**src/rtl/sync_downcounter_4bit_pkg.sv**
```systemverilog
// Shared sizing defaults for the lab's synchronous counters.
package sync_downcounter_4bit_pkg;
    localparam int DEFAULT_WIDTH = 4;
    localparam int DEFAULT_MOD   = 16;
endpackage

```
**src/rtl/sync_downcounter_4bit_t_ff_sync.sv**
```systemverilog
// Falling-edge T flip-flop with synchronous active-low clear (wins) and preset.
module t_ff_sync (
    input  logic i_clk,
    input  logic i_clr_bar,
    input  logic i_pre_bar,
    input  logic i_t,
    output logic o_q,
    output logic o_q_bar
);
    logic r_q;

    always_ff @(negedge i_clk) begin
        if (!i_clr_bar)      r_q <= 1'b0;
        else if (!i_pre_bar) r_q <= 1'b1;
        else if (i_t)        r_q <= ~r_q;
    end

    assign o_q     = r_q;
    assign o_q_bar = ~r_q;
endmodule

```
**src/rtl/sync_downcounter_4bit.sv**
```systemverilog
// Synchronous modulo-MOD down counter built from T flip-flops sharing one falling clock edge.
module sync_downcounter_4bit
    import sync_downcounter_4bit_pkg::*;
#(
    parameter int WIDTH = DEFAULT_WIDTH,
    parameter int MOD   = DEFAULT_MOD
) (
    input  logic             clk,
    input  logic             clr_bar,
    input  logic             pre_bar,
    input  logic             en,
    input  logic             load,
    input  logic [WIDTH-1:0] din,
    output logic [WIDTH-1:0] Q,
    output logic [WIDTH-1:0] Q_bar,
    output logic             borrow,
    output logic             zero_pulse,
    output logic             load_err
);
    localparam logic [WIDTH-1:0] TOP   = WIDTH'(MOD - 1);
    localparam logic [WIDTH:0]   MOD_W = (WIDTH + 1)'(MOD);

    logic [WIDTH:0]   w_chain;
    logic [WIDTH-1:0] w_load_val;
    logic [WIDTH-1:0] w_t;
    logic             w_din_ok;
    logic             r_zero_pulse;
    logic             r_load_err;

    // Bit i toggles on a decrement exactly when every lower bit is zero.
    assign w_chain[0] = en;

    for (genvar i = 0; i < WIDTH; i++) begin : g_bit
        assign w_chain[i+1] = w_chain[i] & ~Q[i];

        // Bits that are 0 in MOD-1 get cleared through the toggle path instead.
        t_ff_sync u_tff (
            .i_clk     (clk),
            .i_clr_bar (clr_bar),
            .i_pre_bar (TOP[i] ? pre_bar : 1'b1),
            .i_t       (w_t[i]),
            .o_q       (Q[i]),
            .o_q_bar   (Q_bar[i])
        );
    end

    assign borrow     = w_chain[WIDTH];
    assign w_din_ok   = ({1'b0, din} < MOD_W);
    assign w_load_val = w_din_ok ? din : TOP;

    // Loads and the wrap are expressed as toggles towards the target value.
    always_comb begin
        w_t = w_chain[WIDTH-1:0];
        if (!pre_bar)    w_t = Q ^ TOP;
        else if (load)   w_t = Q ^ w_load_val;
        else if (borrow) w_t = TOP;
    end

    always_ff @(negedge clk) begin
        if (!clr_bar || !pre_bar) begin
            r_zero_pulse <= 1'b0;
            r_load_err   <= 1'b0;
        end else if (load) begin
            r_zero_pulse <= 1'b0;
            r_load_err   <= ~w_din_ok;
        end else begin
            r_zero_pulse <= en & (Q == WIDTH'(1));
            r_load_err   <= 1'b0;
        end
    end

    assign zero_pulse = r_zero_pulse;
    assign load_err   = r_load_err;
endmodule

```
**config.mk**
```make
export PLATFORM = ihp-sg13g2
export DESIGN_NAME = sync_downcounter_4bit
export DESIGN_NICKNAME = d
export VERILOG_FILES = /design/src/rtl/sync_downcounter_4bit_pkg.sv /design/src/rtl/sync_downcounter_4bit_t_ff_sync.sv /design/src/rtl/sync_downcounter_4bit.sv
export SDC_FILE = /design/constraint.sdc
export NUM_CORES = 1
export LEC_CHECK = 0
export BUFFER_PORTS_ARGS = -buffer_cell sg13g2_buf_2
export CAP_MARGIN = 20
export CORE_AREA = 20 20 83 86
export CTS_CLUSTER_SIZE = 5
export DETAILED_ROUTE_END_ITERATION = 10
export DIE_AREA = 0 0 103 106
export PLACE_DENSITY = 0.34
export RECOVER_POWER = 50
export SYNTH_ARGS = -nofsm -noshare
export SYNTH_HDL_FRONTEND = slang
export SYNTH_SLANG_ARGS = --single-unit
```
**constraint.sdc**
```tcl
create_clock -name clk -period 0.86 [get_ports clk]
set_input_delay 0 -clock clk [delete_from_list [all_inputs] [get_ports clk]]
set_output_delay 0 -clock clk [all_outputs]
set_load 0.02 [all_outputs]
```
==> results of run 1 <==
==> metal layers <==
| layer | vias up | GRT usage, % | share of wire, % |
|---|---|---|---|
| Metal5 | - | 0 | 0 |
| Metal2 | 144 | 5.471 | 51 |
| Metal1 | 237 | - | - |
| Metal4 | 0 | 0 | 0.11 |
| Metal3 | 2 | 4.608 | 49 |
==> stage by stage <==
stage	TNS, ps	util (%)	area [µm²]
6_report	-1579	37.21	1404
5_1_grt	-2041	37.21	1404
4_1_cts	-1464	32.93	1243
3_5_place_dp	-966.7	22.40	845.5
3_3_place_gp	-942.4	22.40	845.5
2_1_floorplan	-320.0	-	644.1
==> worst paths after layout <==
| path | from | endpoint | slack (ps) | cells past startpoint |
|---|---|---|---|---|
| worst max-delay path | g_bit[0].u_tff.o_q | borrow | -300 | 4 |
| worst min-delay path | en | borrow | 390 | 5 |
| worst max register to register | g_bit[0].u_tff.o_q | zero_pulse | 20 | 6 |
| worst min register to register | g_bit[0].u_tff.o_q | g_bit[2].u_tff.o_q | 510 | 5 |
==> worst reg2reg max path: cells and delay by family, from the launching register on <==
family / cells / stage delay (ps)
and+or+nand+nor: 3 / 330
buffers and inverters: 3 / 210
DFF: 1 / 180
==> power by group <==
group / switching (mW) / internal, mW
registers: 0.00866 / 0.334
logic: 0.0971 / 0.182
clock network: 0.0872 / 0.0900
total: 0.193 / 0.606
==> cell type report <==
| cell class | instances | share of cell area (%) |
|---|---|---|
| clock buffers | 3 | 1.938 |
| clock inverters | 6 | 2.326 |
| inverters | 5 | 2.972 |
| multi-input cells | 25 | 20.67 |
| flip-flops and latches | 5 | 17.96 |
| tie cells | 6 | 3.101 |
| repair buffers | 45 | 51.03 |
==> kinds of logic after synthesis <==
family | after synthesis | synth area share [%]
simple gates | 18 | 30.27
compound gates | 6 | 8.902
buf+inv | 15 | 16.02
flops | 5 | 40.06
other cells | 2 | 2.374
xor+xnor | 1 | 2.374
==> flip-flops by register name, indices dropped and copies added (netlist names) <==
signal and count:
g_bit.u_tff.o_q 4, zero_pulse 1
==> what timing repair did <==
| action | CTS | global route |
|---|---|---|
| setup buffers | 8 | 6 |
| setup endpoints to repair | 11 | 15 |
| hold buffers | 0 | 0 |
| resized for setup | 29 | 19 |
| pin swaps | 0 | 2 |
| cloned | 0 | 0 |
==> cell usage after synthesis, drive strengths merged (2+ instances only) <==
| library cell | instances | area share (%) |
|---|---|---|
| buf | 9 | 11 |
| inv | 6 | 5.3 |
| dfrbpq | 5 | 40 |
| nor3 | 4 | 7.1 |
| o21ai | 4 | 5.9 |
| and2 | 3 | 4.5 |
| nor2 | 3 | 3.6 |
| a21oi | 2 | 3.0 |
| nor2b | 2 | 3.6 |
| nor4 | 2 | 5.3 |
==> results.json, run 1 <==
{
  "wire_per_inst_um": 19.24,
  "total_power_mw": 0.7991,
  "leakage_nw": 158.9,
  "dieArea_um2": 10920,
  "rows": 16,
  "critPathRequiredTime_ps": 860,
  "powerDensity_nw_per_um2": 569.0,
  "setup_viol": 13,
  "worst_ep_arrival_time_ps": 1160,
  "ys_types": 20,
  "drtAntennaViolNets": 0,
  "grt_pass1_wl_mm": 2.743,
  "die_y_um": 106,
  "taps": 0,
  "place_congestion": 0.5162,
  "tightest_slew_ps": 116.2,
  "area_delta_synth_final_pct": 129.7,
  "clock_sinks": 5,
  "rsz0062_at_grt": "true",
  "hp-class": "primary input to primary output",
  "avgSynthCellArea_um2": 13.01,
  "drv_fanout": 0,
  "timing.critical_path.slowest_cell_delay_ps": 180,
  "outcome": "finished with violations",
  "fill_cells": 266,
  "regArea_um2": 252.2,
  "cts.clk_slew.worst_paths_ps": 20,
  "path_cells": "nor2b_2, and3_2, and2_2, buf_8",
  "start_kind": "register",
  "dr.pass1.iters": 4,
  "cts_tree": "built",
  "finalClockSkew_ps": 5.102,
  "clockBufferDepth": 2,
  "vias": 383,
  "grt_overflow": 0,
  "wl_metal2_um": 933,
  "path_class": "register to primary output",
  "crit_path_top_delay_cell": "dfrbpq_2",
  "whs_ps": 388.9,
  "cts_root_buf": "buf_2",
  "relSlewSlack_pct": 95.37,
  "slew_violations": 0,
  "dp_hpwl_mm": 1.380,
  "wl_metal4_um": 2,
  "path_buf_inv": 1,
  "cp-end-kind": "primary output",
  "netlist_area_um2": 611.5,
  "seq_area_frac_synth_pct": 40.06,
  "dp_worst_setup_slack_ps": -231.7,
  "layout_common_cells": "buf_1 (18), buf_8 (16), buf_2 (11)",
  "wirelength_mm": 1.828,
  "io_pins": 20,
  "violations": "setup timing",
  "fin_nets": 105,
  "dp_cells": 74,
  "diodes": 0,
  "critical-path-top-delay-family": "simple AND/OR/NAND/NOR gates",
  "multi_input_area_um2": 290.3,
  "syn_inst": 47,
  "htree_levels": 1,
  "grt_max_degree": 6,
  "detail_route.iter0.violations": 11,
  "hold_viol": 0,
  "initial_core_util_pct": 16.20,
  "peakVddDrop_mv": 3.107,
  "antenna_found_initial": 0,
  "io_buffers": 18,
  "final_common_cell": "buf_1",
  "synth-seq-cells": 5,
  "drive_above_1_share_pct": 51.58,
  "grt_usage_pct": 2.495,
  "final_cells": 95,
  "wl_metal3_um": 892,
  "coreArea_um2": 3774,
  "clock_latency_ps": 180,
  "cts_buffers": 3,
  "grt_pass1_vias": 427,
  "fp.dieW_um": 103,
  "yosys_warnings": 1,
  "drc": 0,
  "cap_violations": 0,
  "crit_path_max_fanout": 2,
  "synthFlopType": "dfrbpq_1",
  "finalWorstSetupSlack_ps": -299.5,
  "via_per_inst": 4.032
}
Note: power is estimated with default switching activity, not from simulation.
==> run 2: changes to the inputs <==
==> constraint.sdc (replaced) <==
create_clock -name clk -period 1.25 [get_ports clk]
set_input_delay 0 -clock clk [delete_from_list [all_inputs] [get_ports clk]]
set_output_delay 0 -clock clk [all_outputs]
set_load 0.02 [all_outputs]
==> results.json, run 2 (same netlist as run 1, synthesis figures left out) <==
{
  "outcome": "finished with violations",
  "violations": "setup timing",
  "crit_path_max_fanout": 2,
  "finalClockSkew_ps": 6.275,
  "vias": 357,
  "initial_core_util_pct": 16.20,
  "grt_max_degree": 6,
  "hold_viol": 0,
  "final_common_cell": "buf_2",
  "area_delta_synth_final_pct": 52.23,
  "cts_buffers": 3,
  "start_kind": "register",
  "cap_violations": 0,
  "fin_nets": 90,
  "largest_register_ff_count": 4,
  "tightest_slew_ps": 123.9,
  "grt_usage_pct": 2.293,
  "setup_viol": 1,
  "dp_cells": 69,
  "layout_common_cells": "buf_2 (19), inv_1 (11), buf_1 (11)",
  "grt_pass1_vias": 394,
  "final_cells": 80,
  "p_sw_mw": 0.1170,
  "finalWorstSetupSlack_ps": -115.5,
  "switching_share_pct": 25.72,
  "relSlewSlack_pct": 95.06,
  "wirelength_mm": 1.595,
  "grt_pass1_wl_mm": 2.498,
  "fp.dieW_um": 103,
  "p_seq_share_pct": 51.2,
  "slew_violations": 0,
  "via_per_inst": 4.463,
  "intPower_mw": 0.3378,
  "wl_metal2_um": 711,
  "dp_worst_setup_slack_ps": -32.45,
  "wire_per_inst_um": 19.94,
  "clock_latency_ps": 180,
  "diodes": 0,
  "worst_ep_arrival_time_ps": 1370,
  "path_class": "register to primary output",
  "leakage_nw": 178.7,
  "place_congestion": 0.5155,
  "power.share.clock_pct": 27.7,
  "detail_route.iter0.violations": 10,
  "peakVddDrop_mv": 1.992,
  "wl_metal3_um": 871,
  "hp-class": "register to register",
  "rows": 16,
  "grt_overflow": 0,
  "critPathRequiredTime_ps": 1250,
  "io_pins": 20,
  "dr.pass1.iters": 4,
  "cts_tree": "built",
  "drv_fanout": 0,
  "powerDensity_nw_per_um2": 488.8,
  "dp_hpwl_mm": 1.324,
  "cts_root_buf": "buf_2",
  "place_area_um2": 803.8,
  "clock_sinks": 5,
  "dieArea_um2": 10920,
  "htree_levels": 1,
  "drtAntennaViolNets": 0,
  "io_buffers": 18,
  "rr_worst_depth": 6,
  "rsz0062_at_grt": "true",
  "drc": 0,
  "comb_power_share_pct": 21.1,
  "clockBufferDepth": 2,
  "drive_above_1_share_pct": 36.25,
  "coreArea_um2": 3774,
  "die_y_um": 106,
  "design_area_um2": 930.8,
  "cts.clk_slew.worst_paths_ps": 30,
  "cp-end-kind": "primary output",
  "holdPathStages": 2,
  "cts_hold_buf": 0,
  "wl_metal4_um": 12,
  "antenna_found_initial": 0,
  "total_power_mw": 0.4550,
  "taps": 0
}
[run 2: cell types whose count changed in the layout (fill, tap and decap cells not counted), moves of 2 or more]
cell      change
buf_2         +8
inv_1         +4
buf_8        -13
buf_1         -7
inv_4         -2
buf_16        -3
dfrbpq_1      +2
dfrbpq_2      -2
inv_2         -2
[run 2: per-stage QoR]
stage	hold WS [ps]	utilization, %	TNS, ps
after floorplan	305.2	-	0
after global placement	395.5	21.30	-47.19
after detailed placement	388.5	21.30	-32.45
after CTS	404.3	23.70	-134.3
after global routing	388.9	24.66	-194.6
final	356.6	24.66	-115.5
[run 2: area by class of cell]
cell class,instances,area [µm²]
fillers,287,2843
multi-input cells,25,255.8
inverters,5,27.22
tie cells,6,43.55
flip-flops and latches,5,248.6
clock buffers,3,27.22
clock inverters,6,32.66
repair buffers,30,295.7
[run 2: timing repair]
action / 4_1_cts / 5_1_grt
setup buffers: 3 / 0
pin swaps: 1 / 0
setup endpoints to repair: 1 / 5
gates resized for setup: 1 / 7
[run 2: worst max-delay path, stage by stage (launching register included)]
cell and delay (ps):
dfrbpq_2 180, nor2b_2 50, and3_2 140, and2_2 110
buf_8 70
[run 2: power groups by stage]
stage               logic [mW]  registers (mW)  clock network, mW
floorplan               0.0477           0.233             0.0201
global placement        0.0838           0.233             0.0201
detailed placement      0.0830           0.233             0.0201
CTS                     0.0883           0.232              0.131
global route             0.107           0.234              0.145
finish                  0.0960           0.233              0.126
[run 2: worst paths after layout]
check / startpoint / endpoint / slack, ps
max reg2reg: g_bit[0].u_tff.o_q / g_bit[1].u_tff.o_q / 510
max: g_bit[0].u_tff.o_q / borrow / -120
min reg2reg: g_bit[3].u_tff.o_q / zero_pulse / 360
min: g_bit[3].u_tff.o_q / zero_pulse / 360
[run 2: layer usage]
metal | global-route usage, % | vias to the layer above | share of wire (%)
Metal1 | - | 207 | -
Metal2 | 5.057 | 148 | 45
Metal3 | 4.213 | 2 | 55
Metal4 | 0 | 0 | 0.75
Metal5 | 0 | - | 0
==> run 3: changes to the inputs <==
--- a/config.mk
+++ b/config.mk
@@ -5,13 +5,14 @@
 export SDC_FILE = /design/constraint.sdc
 export NUM_CORES = 1
 export LEC_CHECK = 0
+export ABC_AREA = 1
 export BUFFER_PORTS_ARGS = -buffer_cell sg13g2_buf_2
 export CAP_MARGIN = 20
 export CORE_AREA = 20 20 83 86
 export CTS_CLUSTER_SIZE = 5
 export DETAILED_ROUTE_END_ITERATION = 10
 export DIE_AREA = 0 0 103 106
-export PLACE_DENSITY = 0.34
+export PLACE_DENSITY = 0.37
 export RECOVER_POWER = 50
 export SYNTH_ARGS = -nofsm -noshare
 export SYNTH_HDL_FRONTEND = slang
==> results.json, run 3 <==
{
  "io_buffers": 18,
  "vias": 434,
  "synth.most_common_cell": "nand2_1",
  "layout_common_cells": "buf_2 (19), inv_1 (14), buf_1 (12)",
  "finalWorstSetupSlack_ps": -91.55,
  "whs_ps": 228.1,
  "io_pins": 20,
  "cts.clk_slew.worst_paths_ps": 40,
  "dr.pass1.iters": 4,
  "peakVddDrop_mv": 0.6991,
  "relSlewSlack_pct": 92.74,
  "timing.critical_path.slowest_cell_delay_ps": 190,
  "die_y_um": 106,
  "dp_hpwl_mm": 1.478,
  "final_common_cell": "buf_2",
  "drive_above_1_share_pct": 30.61,
  "detail_route.iter0.violations": 15,
  "setup_viol": 3,
  "path_cells": "nor2_2, nand3_1, nor2_1, buf_2",
  "r2r_setup_slack_ps": 220,
  "initial_core_util_pct": 19.47,
  "setup_tns_ps": -117.4,
  "clockBufferDepth": 2,
  "fill_cells": 288,
  "crit_path_top_delay_cell": "dfrbpq_2",
  "rr_worst_depth": 12,
  "synthFlopType": "dfrbpq_1",
  "fp.dieW_um": 103,
  "cp-end-kind": "primary output",
  "grt_pass1_vias": 472,
  "critPathRequiredTime_ps": 1250,
  "worst_ep_arrival_time_ps": 1340,
  "synth-seq-cells": 5,
  "synthTopCellsByArea": "dfrbpq_1 (33%), nand2_1 (9.9%), buf_1 (8.9%)",
  "rows": 16,
  "wire_per_inst_um": 18.53,
  "final_cells": 98,
  "start_kind": "register",
  "crit_path_max_fanout": 2,
  "path_class": "register to primary output",
  "avgSynthCellArea_um2": 11.48,
  "clock_sinks": 5,
  "cts_buffers": 3,
  "outcome": "finished with violations",
  "rsz0062_at_grt": "true",
  "coreArea_um2": 3774,
  "cts_hold_buf": 0,
  "cts_tree": "built",
  "multi_input_area_um2": 337.5,
  "area_delta_synth_final_pct": 46.42,
  "wirelength_mm": 1.816,
  "drtAntennaViolNets": 0,
  "cap_violations": 0,
  "largest_register_ff_count": 4,
  "yosys_warnings": 1,
  "clock_latency_ps": 190,
  "netlist_area_um2": 734.8,
  "drv_fanout": 0,
  "htree_levels": 1,
  "leakage_nw": 169.7,
  "regArea_um2": 248.6,
  "antenna_found_initial": 0,
  "violations": "setup timing",
  "grt_overflow": 0,
  "postLayoutCoreUtil_pct": 28.51,
  "grt_usage_pct": 2.476,
  "via_per_inst": 4.429,
  "syn_inst": 64,
  "crit-reg2reg-launch": "g_bit[2].u_tff.o_q",
  "fin_nets": 108,
  "cts_root_buf": "buf_2",
  "rr_endpoint": "g_bit[3].u_tff.o_q",
  "synth_area_leader_cell": "dfrbpq_1",
  "holdPathStages": 4,
  "ys_types": 19,
  "tightest_slew_ps": 182.1,
  "dieArea_um2": 10920,
  "synth_top_area_share_pct": 33.33,
  "hp-class": "primary input to primary output",
  "total_power_mw": 0.5036,
  "grt_pass1_wl_mm": 2.836,
  "finalClockSkew_ps": 11.78,
  "whs_endpoint": "borrow",
  "taps": 0,
  "diodes": 0,
  "hold_viol": 0,
  "hp-start": "en",
  "grt_max_degree": 7,
  "slew_violations": 0,
  "drc": 0,
  "synth_common_cells": "nand2_1 (10), buf_1 (9), inv_1 (9), a21oi_1 (6)",
  "seq_area_frac_synth_pct": 33.33,
  "dp_cells": 82,
  "powerDensity_nw_per_um2": 468.0,
  "place_congestion": 0.5000
}
-- run 3: cell types whose count changed after synthesis, moves of 2 or more --
cell     previous run  this run
nand2_1             1        10
nor2_1              3         5
nand2_2             0         3
nor2_2              0         2
inv_1               6         9
a21oi_1             2         6
nor3_1              3         1
and2_1              3         0
-- run 3: worst max path at each step --
| stage | cells after the start | start | endpoint | slack [ps] |
|---|---|---|---|---|
| 2_1_floorplan | 3 | g_bit[2].u_tff.o_q | borrow | 120 |
| 3_3_place_gp | 8 | load | g_bit[2].u_tff.o_q | 30 |
| 3_5_place_dp | 8 | load | g_bit[2].u_tff.o_q | 7 |
| 4_1_cts | 4 | g_bit[2].u_tff.o_q | borrow | -110 |
| 5_1_grt | 4 | g_bit[2].u_tff.o_q | borrow | -160 |
| 6_report | 4 | g_bit[2].u_tff.o_q | borrow | -90 |
-- run 3: timing repair --
item                       CTS  global route
setup buffers                8             3
resized for setup            2             8
setup endpoints to repair    3             8
pin swaps                    2             2
-- run 3: area by class of cell --
| class | instances | share of cell area [%] |
|---|---|---|
| Clock buffer | 3 | 2.530 |
| Clock inverter | 6 | 3.035 |
| Inverter | 9 | 5.734 |
| Multi-Input combinational cell | 38 | 31.37 |
| Sequential cell | 5 | 23.10 |
| Tie cell | 6 | 4.047 |
| Timing Repair Buffer | 31 | 30.19 |
-- run 3: layer usage --
metal	routed length, µm	global-route usage, %	up-vias
Metal2	1133	7.310	179
Metal3	683	3.226	0
Metal1	-	-	255
Metal4	0	0	0
Metal5	0	0	-
-- run 3: worst max-delay path, delay by kind of cell (launching register included) --
kind,cells,cell delay [ps]
DFF,1,190
and+or+nand+nor,3,230
buffers and inverters,1,110
-- run 3: power by group --
group	switching, mW	internal (mW)
combinational	0.0706	0.0648
sequential	0.00573	0.233
clock	0.0676	0.0621
-- run 3: cells by family after synthesis --
kind of cell | after synthesis | synth area share, %
other | 2 | 1.975
flip-flops | 5 | 33.33
AND/OR/NAND/NOR | 26 | 29.63
buffers and inverters | 19 | 18.02
XOR/XNOR | 1 | 1.975
AO/OA/AOI/OAI | 11 | 15.06
-- run 3: through the flow --
step | setup WS, ps | area (µm²)
2_1_floorplan | 119.3 | 763.9
3_3_place_gp | 30.82 | 898.1
3_5_place_dp | 6.927 | 898.1
4_1_cts | -112.8 | 1027
5_1_grt | -157.1 | 1076
6_report | -91.55 | 1076
